<file path="config.mk">
export PLATFORM = ihp-sg13g2
export DESIGN_NAME = imm_scan_ctrl
export DESIGN_NICKNAME = d
export VERILOG_FILES = /design/src/rtl/imm_scan_ctrl.sv
export SDC_FILE = /design/constraint.sdc
export NUM_CORES = 1
export LEC_CHECK = 0
export BUFFER_PORTS_ARGS = -buffer_cell sg13g2_buf_2
export CAP_MARGIN = 25
export CORE_AREA = 22 22 190 110
export CTS_BUF_LIST = sg13g2_buf_8 sg13g2_buf_16
export DETAILED_ROUTE_END_ITERATION = 12
export DIE_AREA = 0 0 212 132
export PLACE_DENSITY = 0.81
export SLEW_MARGIN = 20
export SYNTH_ARGS = -nofsm -noshare
export SYNTH_HDL_FRONTEND = slang
export SYNTH_SLANG_ARGS = --single-unit
</file>
<file path="constraint.sdc">
create_clock -name clk -period 1.4 [get_ports clk]
set_clock_uncertainty 0.15 [all_clocks]
set_input_delay 0.07 -clock clk [delete_from_list [all_inputs] [get_ports clk]]
set_output_delay 0.07 -clock clk [all_outputs]
set_load 0.01 [all_outputs]
</file>
<file path="src/rtl/imm_scan_ctrl.sv">
// imm_scan_ctrl: raster-order sequencer for the image masking datapath.
//
// For every pixel (i = column, j = row) it reads the frame buffer, hands the
// pixel and its coordinates to the masking unit with a one-cycle Tx strobe,
// and writes the masking result to the VGA buffer, waiting on vga_wr_rdy.
// Per pixel the FSM walks RD -> WAIT -> MASK -> WR (4 cycles minimum, plus
// one cycle for every WR cycle with vga_wr_rdy low).
//
// Build option IMM_WINDOW_ONLY_EN: scan only the MASK_W x MASK_H window at
// the latched offsets, clipped to the frame. A window starting outside the
// frame finishes at once (DONE right after the accepted start).
// Without it the whole frame is scanned and MASK_W/MASK_H only take part in
// the configuration sanity check.
//
// Ports
//   clk, rst_n             clock, asynchronous active-low reset
//   start, abort           frame request (ignored while busy), frame cancel
//   i_off_in, j_off_in     mask offsets, latched on an accepted start
//   fb_rd_en, fb_addr      frame-buffer read strobe and address (j*IMG_W+i)
//   fb_rd_data             read data, valid the cycle after fb_rd_en
//   m_pixel, m_i_p, m_j_p  pixel and coordinates to the masking unit
//   m_i_off, m_j_off       latched offsets to the masking unit
//   m_tx, m_result         masking strobe, result valid the cycle after m_tx
//   vga_wr_en, vga_addr,   VGA buffer write request, address, data
//   vga_wr_data
//   vga_wr_rdy             write accepted when vga_wr_en && vga_wr_rdy
//   busy, done             frame in progress, end-of-frame pulse
module imm_scan_ctrl #(
   parameter int IMG_W  = 320,
   parameter int IMG_H  = 240,
   parameter int MASK_W = 64,
   parameter int MASK_H = 64
) (
   input  logic        clk,
   input  logic        rst_n,
   input  logic        start,
   input  logic        abort,
   input  logic [8:0]  i_off_in,
   input  logic [7:0]  j_off_in,
   output logic        fb_rd_en,
   output logic [16:0] fb_addr,
   input  logic [11:0] fb_rd_data,
   output logic [11:0] m_pixel,
   output logic [8:0]  m_i_p,
   output logic [7:0]  m_j_p,
   output logic [8:0]  m_i_off,
   output logic [7:0]  m_j_off,
   output logic        m_tx,
   input  logic [11:0] m_result,
   output logic        vga_wr_en,
   output logic [16:0] vga_addr,
   output logic [11:0] vga_wr_data,
   input  logic        vga_wr_rdy,
   output logic        busy,
   output logic        done
);

   typedef enum logic [2:0] {S_IDLE, S_RD, S_WAIT, S_MASK, S_WR, S_DONE} state_t;

   // An instance whose geometry does not fit the 9/8-bit coordinates or the
   // 17-bit address finishes every frame without touching either buffer.
   localparam bit CFG_OK = (IMG_W > 0) && (IMG_W <= 512) && (IMG_H > 0) && (IMG_H <= 256) &&
                           (IMG_W * IMG_H <= 131072) && (MASK_W > 0) && (MASK_H > 0);

   state_t      st_q, st_d;
   logic [8:0]  i_q, i_d, ioff_q, ioff_d;
   logic [7:0]  j_q, j_d, joff_q, joff_d;
   logic [11:0] pix_q, pix_d, res_q, res_d;
   logic        first_q, first_d;

   logic [8:0]  i_lo, i_hi, i_start;
   logic [7:0]  j_lo, j_hi, j_start;
   logic        empty;
   logic [16:0] addr;

`ifdef IMM_WINDOW_ONLY_EN
   logic [9:0] i_end;
   logic [8:0] j_end;
   // Window bounds follow the latched offsets; only the start decision looks
   // at the live offset inputs.
   assign i_end   = 10'(ioff_q) + 10'(MASK_W - 1);
   assign j_end   = 9'(joff_q) + 9'(MASK_H - 1);
   assign i_lo    = ioff_q;
   assign j_lo    = joff_q;
   assign i_hi    = (i_end > 10'(IMG_W - 1)) ? 9'(IMG_W - 1) : i_end[8:0];
   assign j_hi    = (j_end > 9'(IMG_H - 1)) ? 8'(IMG_H - 1) : j_end[7:0];
   assign i_start = i_off_in;
   assign j_start = j_off_in;
   assign empty   = !CFG_OK || ({1'b0, i_off_in} >= 10'(IMG_W)) || ({1'b0, j_off_in} >= 9'(IMG_H));
`else
   assign i_lo    = '0;
   assign j_lo    = '0;
   assign i_hi    = 9'(IMG_W - 1);
   assign j_hi    = 8'(IMG_H - 1);
   assign i_start = '0;
   assign j_start = '0;
   assign empty   = !CFG_OK;
`endif

   assign addr = 17'(j_q) * 17'(IMG_W) + 17'(i_q);

   always_ff @(posedge clk or negedge rst_n) begin
      if (!rst_n) begin
         st_q    <= S_IDLE;
         i_q     <= '0;
         j_q     <= '0;
         ioff_q  <= '0;
         joff_q  <= '0;
         pix_q   <= '0;
         res_q   <= '0;
         first_q <= 1'b0;
      end else begin
         st_q    <= st_d;
         i_q     <= i_d;
         j_q     <= j_d;
         ioff_q  <= ioff_d;
         joff_q  <= joff_d;
         pix_q   <= pix_d;
         res_q   <= res_d;
         first_q <= first_d;
      end
   end

   always_comb begin
      st_d    = st_q;
      i_d     = i_q;
      j_d     = j_q;
      ioff_d  = ioff_q;
      joff_d  = joff_q;
      pix_d   = pix_q;
      res_d   = res_q;
      first_d = first_q;
      case (st_q)
         S_IDLE: begin
            if (start && !abort) begin
               ioff_d = i_off_in;
               joff_d = j_off_in;
               i_d    = i_start;
               j_d    = j_start;
               st_d   = empty ? S_DONE : S_RD;
            end
         end
         S_RD:   st_d = S_WAIT;
         S_WAIT: begin
            pix_d = fb_rd_data;
            st_d  = S_MASK;
         end
         S_MASK: begin
            first_d = 1'b1;
            st_d    = S_WR;
         end
         S_WR: begin
            // m_result is only valid in the first WR cycle; keep it for stalls.
            first_d = 1'b0;
            if (first_q) res_d = m_result;
            if (vga_wr_rdy) begin
               if (i_q == i_hi && j_q == j_hi) begin
                  i_d  = '0;
                  j_d  = '0;
                  st_d = S_DONE;
               end else begin
                  i_d  = (i_q == i_hi) ? i_lo : i_q + 9'd1;
                  j_d  = (i_q == i_hi) ? j_q + 8'd1 : j_q;
                  st_d = S_RD;
               end
            end
         end
         S_DONE:  st_d = S_IDLE;
         default: st_d = S_IDLE;
      endcase
      if (abort) begin
         st_d    = S_IDLE;
         i_d     = '0;
         j_d     = '0;
         first_d = 1'b0;
      end
   end

   assign fb_rd_en    = (st_q == S_RD);
   assign fb_addr     = addr;
   assign m_pixel     = pix_q;
   assign m_i_p       = i_q;
   assign m_j_p       = j_q;
   assign m_i_off     = ioff_q;
   assign m_j_off     = joff_q;
   assign m_tx        = (st_q == S_MASK);
   assign vga_wr_en   = (st_q == S_WR);
   assign vga_addr    = addr;
   assign vga_wr_data = (st_q == S_WR && first_q) ? m_result : res_q;
   assign busy        = (st_q != S_IDLE);
   assign done        = (st_q == S_DONE);

endmodule

</file>
# --- Word level (Yosys, flattened, before mapping) ---
# Index checks and enable logic that the tools add are counted.
totals:
  ff_bits: 62
  wordCells: 55
op_classes:
  reduce_logical: 13
  n_addsub: 3
  n_eq_ne: 10
  multipliers: 1
  muxes: 20
ops:
  columns: ["cell", "count"]
  rows:
  - ["two-way mux 9 bit", 5]
  - ["two-way mux 8 bit", 5]
  - ["one-hot mux 9 bit (2 select lines)", 1]
  - ["adder 17 x 9 -> 17 bit", 1]
  - ["one-hot mux 8 bit (2 select lines)", 1]
  - ["one-hot mux 3 bit (5 select lines)", 1]
  - ["two-way mux 12 bit", 1]
  - ["two-way mux 3 bit", 4]
  - ["multiplier 8 x 3 -> 11 bit (second input constant)", 1]
  - ["adder 9 x 1 -> 9 bit (second input constant)", 1]
  - ["== test 9 bit (second input constant)", 1]
  - ["nonzero test 3 bit", 3]
  - ["adder 8 x 1 -> 8 bit (second input constant)", 1]
  - ["== test 8 bit (second input constant)", 1]
  - ["== test 3 x 2 -> 1 bit (second input constant)", 2]
  - ["== test 3 bit (second input constant)", 2]
  - ["AND reduction 2 bit", 3]
  - ["!= test 4 x 2 -> 1 bit (second input constant)", 1]
  - ["AND reduction 4 bit", 1]
  - ["== test 3 x 1 -> 1 bit (second input constant)", 1]
  - ["logical AND 1 bit", 3]
  - ["zero test 3 bit", 1]
  - ["!= test 3 x 2 -> 1 bit (second input constant)", 1]
  - ["!= test 3 bit (second input constant)", 1]
  - ["other kinds (4)", 4]

# --- Logic depth before layout (Yosys ltp) ---
# Gate-level depths: netlist (run 1).
depth:
  ltp_word: 6
  ltp_mapped: 11

# --- Worst setup path before layout (run 1) ---
# OpenSTA, ideal clock, no wires.
synth_timing:
  path_kind: "flip-flop to output port"
  start: "register j_q[0] (netlist: m_j_p[0])"
  end: "output vga_addr[13]"
  stages_incl_launch_ff: 12
  path_buffers: 4
  setup_slack_ns: -0.144
  arrival_ns: 1.324
  path_cell_list: "dfrbpq_1 > buf_8 > and2_2 > buf_8 > a22oi_1 > a221oi_1 > nand3_1 > buf_4 > mux2_1 > o21ai_1 > xnor2_1 > buf_1"
synth_between:
  elab_chain_len: 2
synth_rtl:
  columns: ["element", "line_no", "rtl"]
  rows:
  - ["from (decl)", "67", "logic [7:0] j_q, j_d, joff_q, joff_d;"]
  - ["from (signal assigned)", "115", "j_q <= j_d;"]
  - ["multiplier 8 x 3 -> 11 bit", "100", "assign addr = 17'(j_q) * 17'(IMG_W) + 17'(i_q);"]
  - ["adder 17 x 9 -> 17 bit", "100", null]
  - ["to (decl)", "51", "output logic [16:0] vga_addr,"]
# Every way passes these cells.

# --- Worst setup path in the final report (run 1) ---
layout_timing:
  start: "register j_q[3] (netlist: m_j_p[3])"
  end: "output vga_addr[13]"
# Same word-level chain as after synthesis.

==> results.md, run 1 <==
* Status: complete, but fails checks
* Failing checks: fanout limit, setup timing
* Area contributors post-synth: dfrbpq_1, mux2_1, o21ai_1
* Hold Path Depth at 4
* Crit path max fanout at 7
* Netlist cell types at 30
* RSZ-0062 raised after global routing: true
* Setup crit start kind: flop
* CTS tree: built
* P per Cell Area at 618 nW/um2
* Core area at 14600 um2
* Initial antenna violation count at 0
* Hold Path Sink: m_i_off[5]$_DFFE_PN0P_
* Avg Vias per Cell at 5.55
* Setup slack after placement at -0.243 ns
* Final wirelength at 18500 um
* Initial DRC count at 259
* Synthesized Nets at 419
* Max-fanout violation count at 1
* Tap Count at 0
* YS warnings at 1
* Hold_ws at 0.0439 ns
* Max Fclk at 516 MHz
* Peak supply drop at 24.6 mV
* Post-Layout Inst Area at 10100 um2
* GPL Wtd Cong at 0.603
* Critical path data required time at 1.18 ns
* Grt ovf at 0
* Fin. Hold Viols at 0
* Avg Cell Area, Syn at 17.2 um2
* End of the worst register-to-register path: m_j_p[3]$_DFFE_PN0P_
* Die width at 212 um
* Max cap viols at 0
* Beginning of the worst register-to-register path: m_j_p[1]$_DFFE_PN0P_
* Total CTS buffers at 17
* Final worst slack at -0.536 ns
* Uppermost routed layer: Metal5
* WL Metal2 at 10100 um
* Core Rows at 23
* # DRC at 0
* Hold Path Class: input port to flop
* Fin crit share at 1.38
* Final HPWL DP at 13600 um
* Area added between synthesis and finish at 57.7%
* Mapped Cells at 373
* R2R setup slack at -0.16 ns
* Worst Max-Slew Pin Slew at 0.264 ns
* DRT Pass-1 Iters at 4
* Post-synth top area share at 0.475
* Antenna Cells at 0
* Leak Pwr at 373 nW
* GRT Overall Usage at 0.0868
* First-pass GRT wire length at 27500 um
* Final nets at 713
* HP Start: start
* Routed len/inst at 27.2 um
* Setup Crit Path Kind: flop to primary output
* Antenna-violating nets left at 0
* PortBufs at 142
* Final min period at 1.94 ns
* R2R cell count at 14
* Setup-failing EPs final at 26
* Clock latency on the worst-skew pair at 0.29 ns
* Vias in the first global route at 3814
* Yosys reg bits at 62
* Clock slew at reported path FFs at 0.03 ns
* Chip Height at 132 um
* CTS root buf: buf_8
* Final slew viol count at 0
* Share of layout cells above drive strength 1 at 0.332
* Post-synth top area cell: dfrbpq_1
* Post-synthesis cell area at 6400 um2
* Pin count of the biggest net entering global routing at 17
* Starting Density at 0.439
* Placed insts at 568
* Post-synth top cells: dfrbpq_1, mux2_1, o21ai_1
* Post-layout util at 0.693
* Slew HR at 0.895
* Full die area at 28000 um2
* H-Tree Depth at 4
* CTS Buffer Depth at 2
* Post-route insts no fill at 680
* Via count at 3772
* Metal3 wire length at 7760 um
* Sequential area share after synthesis at 0.475
* I/O Pins at 143
* Critical path data arrival time at 1.72 ns
* # clock sinks at 62
* Post-synth top flop: dfrbpq_1
* Placed Area at 8030 um2
* Metal4 wire len at 670 um
* Most frequent cell after synthesis: dfrbpq_1
* Nature of the critical path endpoint: primary output
[layout make-up]
cell class	instances	area, um2
Fill cell	692	4470
Timing Repair Buffer	324	3250
Sequential cell	62	3060
Multi-Input combinational cell	250	2870
Clock buffer	17	749
Clock inverter	15	81.6
Inverter	12	79.8
[sequential cells by signal, indices dropped and copies added, names as in the netlist]
signal   count
st_q         3
res_q       12
m_i_p        9
m_i_off      9
m_j_off      8
m_j_p        8
first_q      1
m_pixel     12
[placed cells by master, fill, tap and decap left out, types with 6 or more instances in the layout]
cell and count:
buf_2 158, buf_1 107, dfrbpq_1 51, o21ai_1 46, mux2_1 45, dlygate4sd3_1 45
inv_1 25, nand2_1 25, a21oi_1 17, buf_16 16, nor2_1 15, nand3_1 12
xnor2_1 12, buf_8 12, dfrbpq_2 11, xor2_1 8, nor2b_2 7, and2_1 6
[metal layers]
metal,track usage,up-vias
Metal3,0.133,125
Metal1,-,1914
Metal4,0.000965,2
Metal2,0.225,1731
Metal5,0,-
[per-stage QoR]
| step | power (mW) | TNS, ns |
|---|---|---|
| after detailed placement | 3.73 | -2.22 |
| after global routing | 6.43 | -10.79 |
| after floorplan | 3.27 | -0.251 |
| after CTS | 6.26 | -7.75 |
| final | 6.24 | -7.61 |
| after global placement | 3.70 | -0.769 |
[repair_timing]
item | in CTS | in global routing
setup buffers | 37 | 10
setup endpoints to repair | 34 | 50
pin swaps | 19 | 8
hold buffers | 45 | 0
gates resized for setup | 25 | 35
hold endpoints to repair | 48 | 0
[critical path, cell delays in order (launching register included)]
cell and delay, ns:
dfrbpq_2 0.22, and2_1 0.11, a221oi_1 0.09, a221oi_1 0.24, nand3_1 0.20, buf_8 0.14, mux2_1 0.13, o21ai_1 0.07
xnor2_1 0.12, buf_2 0.12
[cell families (layout without fill, tap and decap cells)]
kind of cell,Yosys count,count (layout),share of synthesized area
AOI/OAI and AO/OA,77,77,0.116
xor gates and xnor gates,20,20,0.0454
buffers and inverters,61,368,0.0879
DFF,62,62,0.475
muxes,46,46,0.130
and+or+nand+nor,107,107,0.145
[how the worst max path moves through the flow]
stage	depth (start not counted)	endpoint	slack [ns]	startpoint
floorplan	11	vga_addr[13]	-0.11	m_j_p[0]$_DFFE_PN0P_
global placement	9	vga_addr[13]	-0.14	m_j_p[4]$_DFFE_PN0P_
detailed placement	9	fb_addr[13]	-0.24	m_j_p[4]$_DFFE_PN0P_
CTS	9	fb_addr[13]	-0.52	m_j_p[4]$_DFFE_PN0P_
global route	9	vga_addr[13]	-0.62	m_j_p[3]$_DFFE_PN0P_
finish	9	vga_addr[13]	-0.54	m_j_p[3]$_DFFE_PN0P_
[power by group]
group | switching [mW] | internal (mW)
clock | 0.676 | 1.74
sequential | 0.119 | 2.84
combinational | 0.362 | 0.503
(Power assumes the default switching activity.)
==> run 2: changes to the inputs <==
==> constraint.sdc (replaced) <==
create_clock -name clk -period 1.75 [get_ports clk]
set_clock_uncertainty 0.15 [all_clocks]
set_input_delay 0.0875 -clock clk [delete_from_list [all_inputs] [get_ports clk]]
set_output_delay 0.0875 -clock clk [all_outputs]
set_load 0.005 [all_outputs]
==> run 2 against run 1 <==
Largest power group unchanged. Sequential cell count did not move. Total power fell by 22%. Non-clock buffer count fell by 58. The run still ends with fanout limit, setup timing unresolved. Highest routed layer is now Metal4. Setup slack improved by 0.35 ns. Cell area fell by 6.7%. Core utilization fell by 4.6 points. Cell count fell by 10%.
==> results.md, run 2 (synthesis results as in run 1) <==
* Leak Pwr at 411 nW
* Most frequent cells in the layout: buf_2, buf_1, dfrbpq_1, dlygate4sd3_1
* Vias in the first global route at 3618
* Setup-failing EPs final at 12
* Routed len/inst at 28.0 um
* Final nets at 655
* PortBufs at 142
* Post-layout util at 0.646
* Grt ovf at 0
* First-pass GRT wire length at 25600 um
* Initial antenna violation count at 0
* Die width at 212 um
* # DRC at 0
* Metal3 wire length at 7410 um
* Metal4 wire len at 540 um
* DRT Pass-1 Iters at 4
* Setup Crit Path Kind: flop to primary output
* CTS Buffer Depth at 2
* Final HPWL DP at 12800 um
* Max-fanout violation count at 1
* Peak supply drop at 12.2 mV
* Starting Density at 0.439
* Core area at 14600 um2
* Antenna Cells at 0
* RSZ-0062 raised after global routing: true
* Most common cell after layout, fill and taps aside: buf_2
* Critical path data arrival time at 1.70 ns
* CTS tree: built
* Failing checks: fanout limit, setup timing
* Crit path max fanout at 7
* WL Metal2 at 9080 um
* Critical path data required time at 1.51 ns
* Full die area at 28000 um2
* Core Rows at 23
* Initial DRC count at 220
* Max Fclk at 516 MHz
* CTS root buf: buf_8
* Via count at 3492
* Nature of the critical path endpoint: primary output
* Slew HR at 0.871
* Fin crit share at 1.11
* Clock latency on the worst-skew pair at 0.29 ns
* Max cap viols at 0
* Share of layout cells above drive strength 1 at 0.328
* GRT Overall Usage at 0.0804
* Post-Layout Inst Area at 9410 um2
* Avg Vias per Cell at 5.73
* Crit-path max cell delay at 0.22 ns
* Worst Max-Slew Pin Slew at 0.324 ns
* Area added between synthesis and finish at 47.2%
* I/O Pins at 143
* Fin. Hold Viols at 0
* Slowest library cell on the worst path: dfrbpq_2
* Clock slew at reported path FFs at 0.03 ns
* # clock sinks at 62
* Placed Area at 7560 um2
* Fillers at 702
* H-Tree Depth at 4
* Pin count of the biggest net entering global routing at 17
* Hold Path Class: input port to flop
* Total CTS buffers at 17
* Status: complete, but fails checks
* P per Cell Area at 516 nW/um2
* Crit path cell chain: buf_2 -> nor2b_2 -> a221oi_1 -> a221oi_1 -> nand3_1 -> buf_4 -> buf_1 -> nand2_2 -> nand3_1 -> o21ai_1 -> buf_2
* Final slew viol count at 0
* Uppermost routed layer: Metal4
* GPL Wtd Cong at 0.594
* Final wirelength at 17000 um
* R2R setup slack at 0.14 ns
* Antenna-violating nets left at 0
* Chip Height at 132 um
* Final worst slack at -0.189 ns
* Tap Count at 0
* Final min period at 1.94 ns
* Setup crit start kind: flop
==> run 2: cell types whose count changed in the layout (fill, tap and decap cells not counted), sizes merged <==
| cell | change |
|---|---|
| buf | -60 |
| dlygate4sd3 | +2 |
| inv | -13 |
==> run 2: worst paths after layout <==
path,startpoint,end,cells after the start
setup reg to reg,st_q[1]$_DFFE_PN0P_,m_j_p[3]$_DFFE_PN0P_,9
setup / recovery,m_j_p[3]$_DFFE_PN0P_,vga_addr[15],11
hold / removal,start,m_i_off[0]$_DFFE_PN0P_,4
min in group asynchronous,rst_n,res_q[9]$_DFFE_PN0P_,2
max in group asynchronous,rst_n,m_j_p[6]$_DFFE_PN0P_,4
hold reg to reg,first_q$_DFFE_PN0P_,first_q$_DFFE_PN0P_,2
==> run 2: routing by layer <==
metal | global-route usage | up-vias
Metal1 | - | 1768
Metal2 | 0.198 | 1631
Metal3 | 0.129 | 93
Metal4 | 0.00209 | 0
Metal5 | 0 | -
==> run 2: repair_timing <==
item                       in CTS  in global routing
hold buffers                   47                  0
setup buffers                  14                 17
hold endpoints to repair       49                  0
pin swaps                      16                 12
gates resized for setup        27                  9
setup endpoints to repair      21                 26
==> run 2: cell type report <==
class	count	area (um2)	area share
Sequential cell	62	3050	0.324
Multi-Input combinational cell	250	2850	0.303
Clock buffer	17	749	0.0796
Clock inverter	2	10.9	0.00116
Inverter	12	70.8	0.00752
Timing Repair Buffer	266	2690	0.285
==> run 2: metrics by stage <==
| stage | power (mW) | worst slack [ns] | cells | hold slack [ns] | TNS, ns |
|---|---|---|---|---|---|
| after floorplan | 2.57 | 0.268 | 373 | -0.00978 | 0 |
| after global placement | 2.90 | 0.0537 | 515 | 0.109 | 0 |
| after detailed placement | 2.92 | -0.0499 | 515 | 0.114 | -0.181 |
| after CTS | 4.88 | -0.216 | 593 | 0.148 | -1.48 |
| after global routing | 5.01 | -0.279 | 609 | 0.166 | -2.73 |
| final | 4.86 | -0.189 | 609 | 0.151 | -1.33 |
==> run 2: critical path, delay by kind of cell, from the launching register on <==
| kind | cells | cell delay [ns] |
|---|---|---|
| and+or+nand+nor | 4 | 0.38 |
| buffers and inverters | 4 | 0.43 |
| AOI/OAI and AO/OA | 3 | 0.39 |
| DFF | 1 | 0.22 |
==> run 2: power breakdown <==
group          switching, mW  internal [mW]
sequential            0.0970           2.27
clock                  0.506           1.37
combinational          0.224          0.393
total                  0.827           4.03
==> run 3: changes to the inputs <==
==> constraint.sdc (replaced) <==
create_clock -name clk -period 1.75 [get_ports clk]
set_clock_uncertainty 0.15 [all_clocks]
set_input_delay 0.175 -clock clk [delete_from_list [all_inputs] [get_ports clk]]
set_output_delay 0.175 -clock clk [all_outputs]
set_load 0.005 [all_outputs]
==> run 3 against run 2 <==
The flow still finishes with violations (fanout limit, setup timing). Global-route usage hardly changed. Die area stayed put. Sequential power hardly changed. Sequential share of layout area is 0.17 points higher. Critical path depth is 2 lower. Wire length hardly changed. Highest routed layer is now Metal5.
==> results.md, run 3 (synthesis results as in run 1) <==
* Pin count of the biggest net entering global routing at 17
* Share of layout cells above drive strength 1 at 0.333
* Final min period at 1.95 ns
* Full die area at 28000 um2
* Sum of negative setup slack at -2.15 ns
* Final slew viol count at 0
* I/O Pins at 143
* Fin. Hold Viols at 0
* Most frequent cells in the layout: buf_2, dfrbpq_1, buf_1
* Core area at 14600 um2
* # DRC at 0
* Sequential power share at 0.490
* Fillers at 725
* Critical path data required time at 1.42 ns
* Worst Max-Slew Pin Slew at 0.447 ns
* Most common cell after layout, fill and taps aside: buf_2
* Vias in the first global route at 3662
* # clock sinks at 62
* RSZ-0062 raised after global routing: true
* Critical Path Most Common Cell: o21ai_1
* Slew HR at 0.822
* Metal3 wire length at 7240 um
* Hold Path Class: input port to flop
* Peak supply drop at 9.42 mV
* Clock power frac at 0.385
* Failing checks: fanout limit, setup timing
* Crit path cell chain: and2_2 -> a22oi_1 -> a221oi_1 -> buf_1 -> and4_1 -> o21ai_1 -> nor2b_1 -> o21ai_1 -> buf_2
* Status: complete, but fails checks
* First-pass GRT wire length at 25700 um
* CTS Buffer Depth at 2
* Critical path data arrival time at 1.63 ns
* Metal4 wire len at 549 um
* CTS tree: built
* GPL Wtd Cong at 0.593
* DRT Pass-1 Iters at 4
* Core Rows at 23
* Psw at 0.814 mW
* Max Fclk at 512 MHz
* Int Pwr at 4.02 mW
* Clock latency on the worst-skew pair at 0.29 ns
* Die width at 212 um
* Final worst slack at -0.204 ns
* Hold_ws at 0.0828 ns
* Fin crit share at 1.12
* Crit-path max cell delay at 0.24 ns
* Antenna Cells at 0
* Total CTS buffers at 17
* PortBufs at 142
* Post-layout util at 0.645
* Leak Pwr at 409 nW
* Via count at 3470
* Routed len/inst at 28.3 um
* Setup Crit Path Kind: flop to primary output
* Area added between synthesis and finish at 46.7%
* Crit path max fanout at 8
* Slowest library cell on the worst path: dfrbpq_2
* Avg Vias per Cell at 5.77
* Initial antenna violation count at 0
* P per Cell Area at 515 nW/um2
* Starting Density at 0.439
* H-Tree Depth at 4
* GRT Overall Usage at 0.0806
* WL Metal2 at 9230 um
* Setup crit start kind: flop
* Comb pwr share at 0.125
* Grt ovf at 0
* Net Sw Frac at 0.168
* Final wirelength at 17000 um
* Final HPWL DP at 12900 um
* CTS root buf: buf_8
* Antenna-violating nets left at 0
* Clock slew at reported path FFs at 0.03 ns
* Final nets at 647
* Max-fanout violation count at 1
* Setup-failing EPs final at 14
* Chip Height at 132 um
* Max cap viols at 0
* Initial DRC count at 288
* Nature of the critical path endpoint: primary output
* Tap Count at 0
==> run 3: cell count changes in the layout (fill, tap and decap cells not counted), moves of 3 or more <==
cell and delta:
buf_2 -7, dfrbpq_1 -4, nor2_1 +3, nor2_2 -3
buf_4 +6, buf_1 -7, dfrbpq_2 +4
==> run 3: what timing repair did <==
action,CTS,global route
cloned,0,0
setup buffers,12,11
endpoints found under the setup margin,22,27
hold buffers,46,0
endpoints found under the hold margin,50,0
pin swaps,11,10
resized for setup,24,15
==> run 3: critical path, delay by kind of cell, from the launching register on <==
kind            cells  cell delay (ns)
compound gates      4             0.49
simple gates        3             0.41
flops               1             0.24
buf+inv             2             0.21
==> run 3: layer usage <==
metal,track usage,up-vias,part of all wire
Metal2,0.201,1589,0.54
Metal1,-,1763,-
Metal3,0.128,116,0.43
Metal4,0.00161,2,0.032
Metal5,0,-,0.00065
==> run 3: through the flow <==
stage                     power [mW]  area (um2)  setup slack (ns)  std cells
final                           4.83        9390            -0.204        601
after floorplan                 2.57        6400             0.180        373
after detailed placement        2.92        7580            0.0285        515
after CTS                       4.86        9280            -0.166        592
after global routing            4.98        9390            -0.368        601
after global placement          2.90        7580            0.0988        515
==> run 3: power by group through the flow <==
stage | clock network, mW | registers (mW) | logic (mW)
6_report | 1.86 | 2.37 | 0.606
5_1_grt | 1.94 | 2.39 | 0.649
4_1_cts | 1.89 | 2.37 | 0.604
3_5_place_dp | 0 | 2.38 | 0.540
3_3_place_gp | 0 | 2.37 | 0.526
2_1_floorplan | 0 | 2.36 | 0.204
==> run 3: layout make-up <==
| type | count | area, um2 | share of cell area |
|---|---|---|---|
| Clock buffer | 17 | 749 | 0.0798 |
| Clock inverter | 2 | 10.9 | 0.00116 |
| Inverter | 12 | 65.3 | 0.00696 |
| Multi-Input combinational cell | 250 | 2840 | 0.303 |
| Sequential cell | 62 | 3050 | 0.325 |
| Timing Repair Buffer | 258 | 2670 | 0.284 |
==> run 3: path summary, 6_finish.rpt <==
path | start | end | slack (ns) | depth (start not counted)
min | start | m_i_off[4]$_DFFE_PN0P_ | 0.08 | 3
min reg2reg | first_q$_DFFE_PN0P_ | first_q$_DFFE_PN0P_ | 0.16 | 2
min in group asynchronous | rst_n | res_q[4]$_DFFE_PN0P_ | 0.34 | 2
max in group asynchronous | rst_n | m_j_p[7]$_DFFE_PN0P_ | 0.65 | 4
max | m_j_p[1]$_DFFE_PN0P_ | vga_addr[14] | -0.20 | 9
max reg2reg | m_j_p[2]$_DFFE_PN0P_ | st_q[2]$_DFFE_PN0P_ | 0.02 | 7
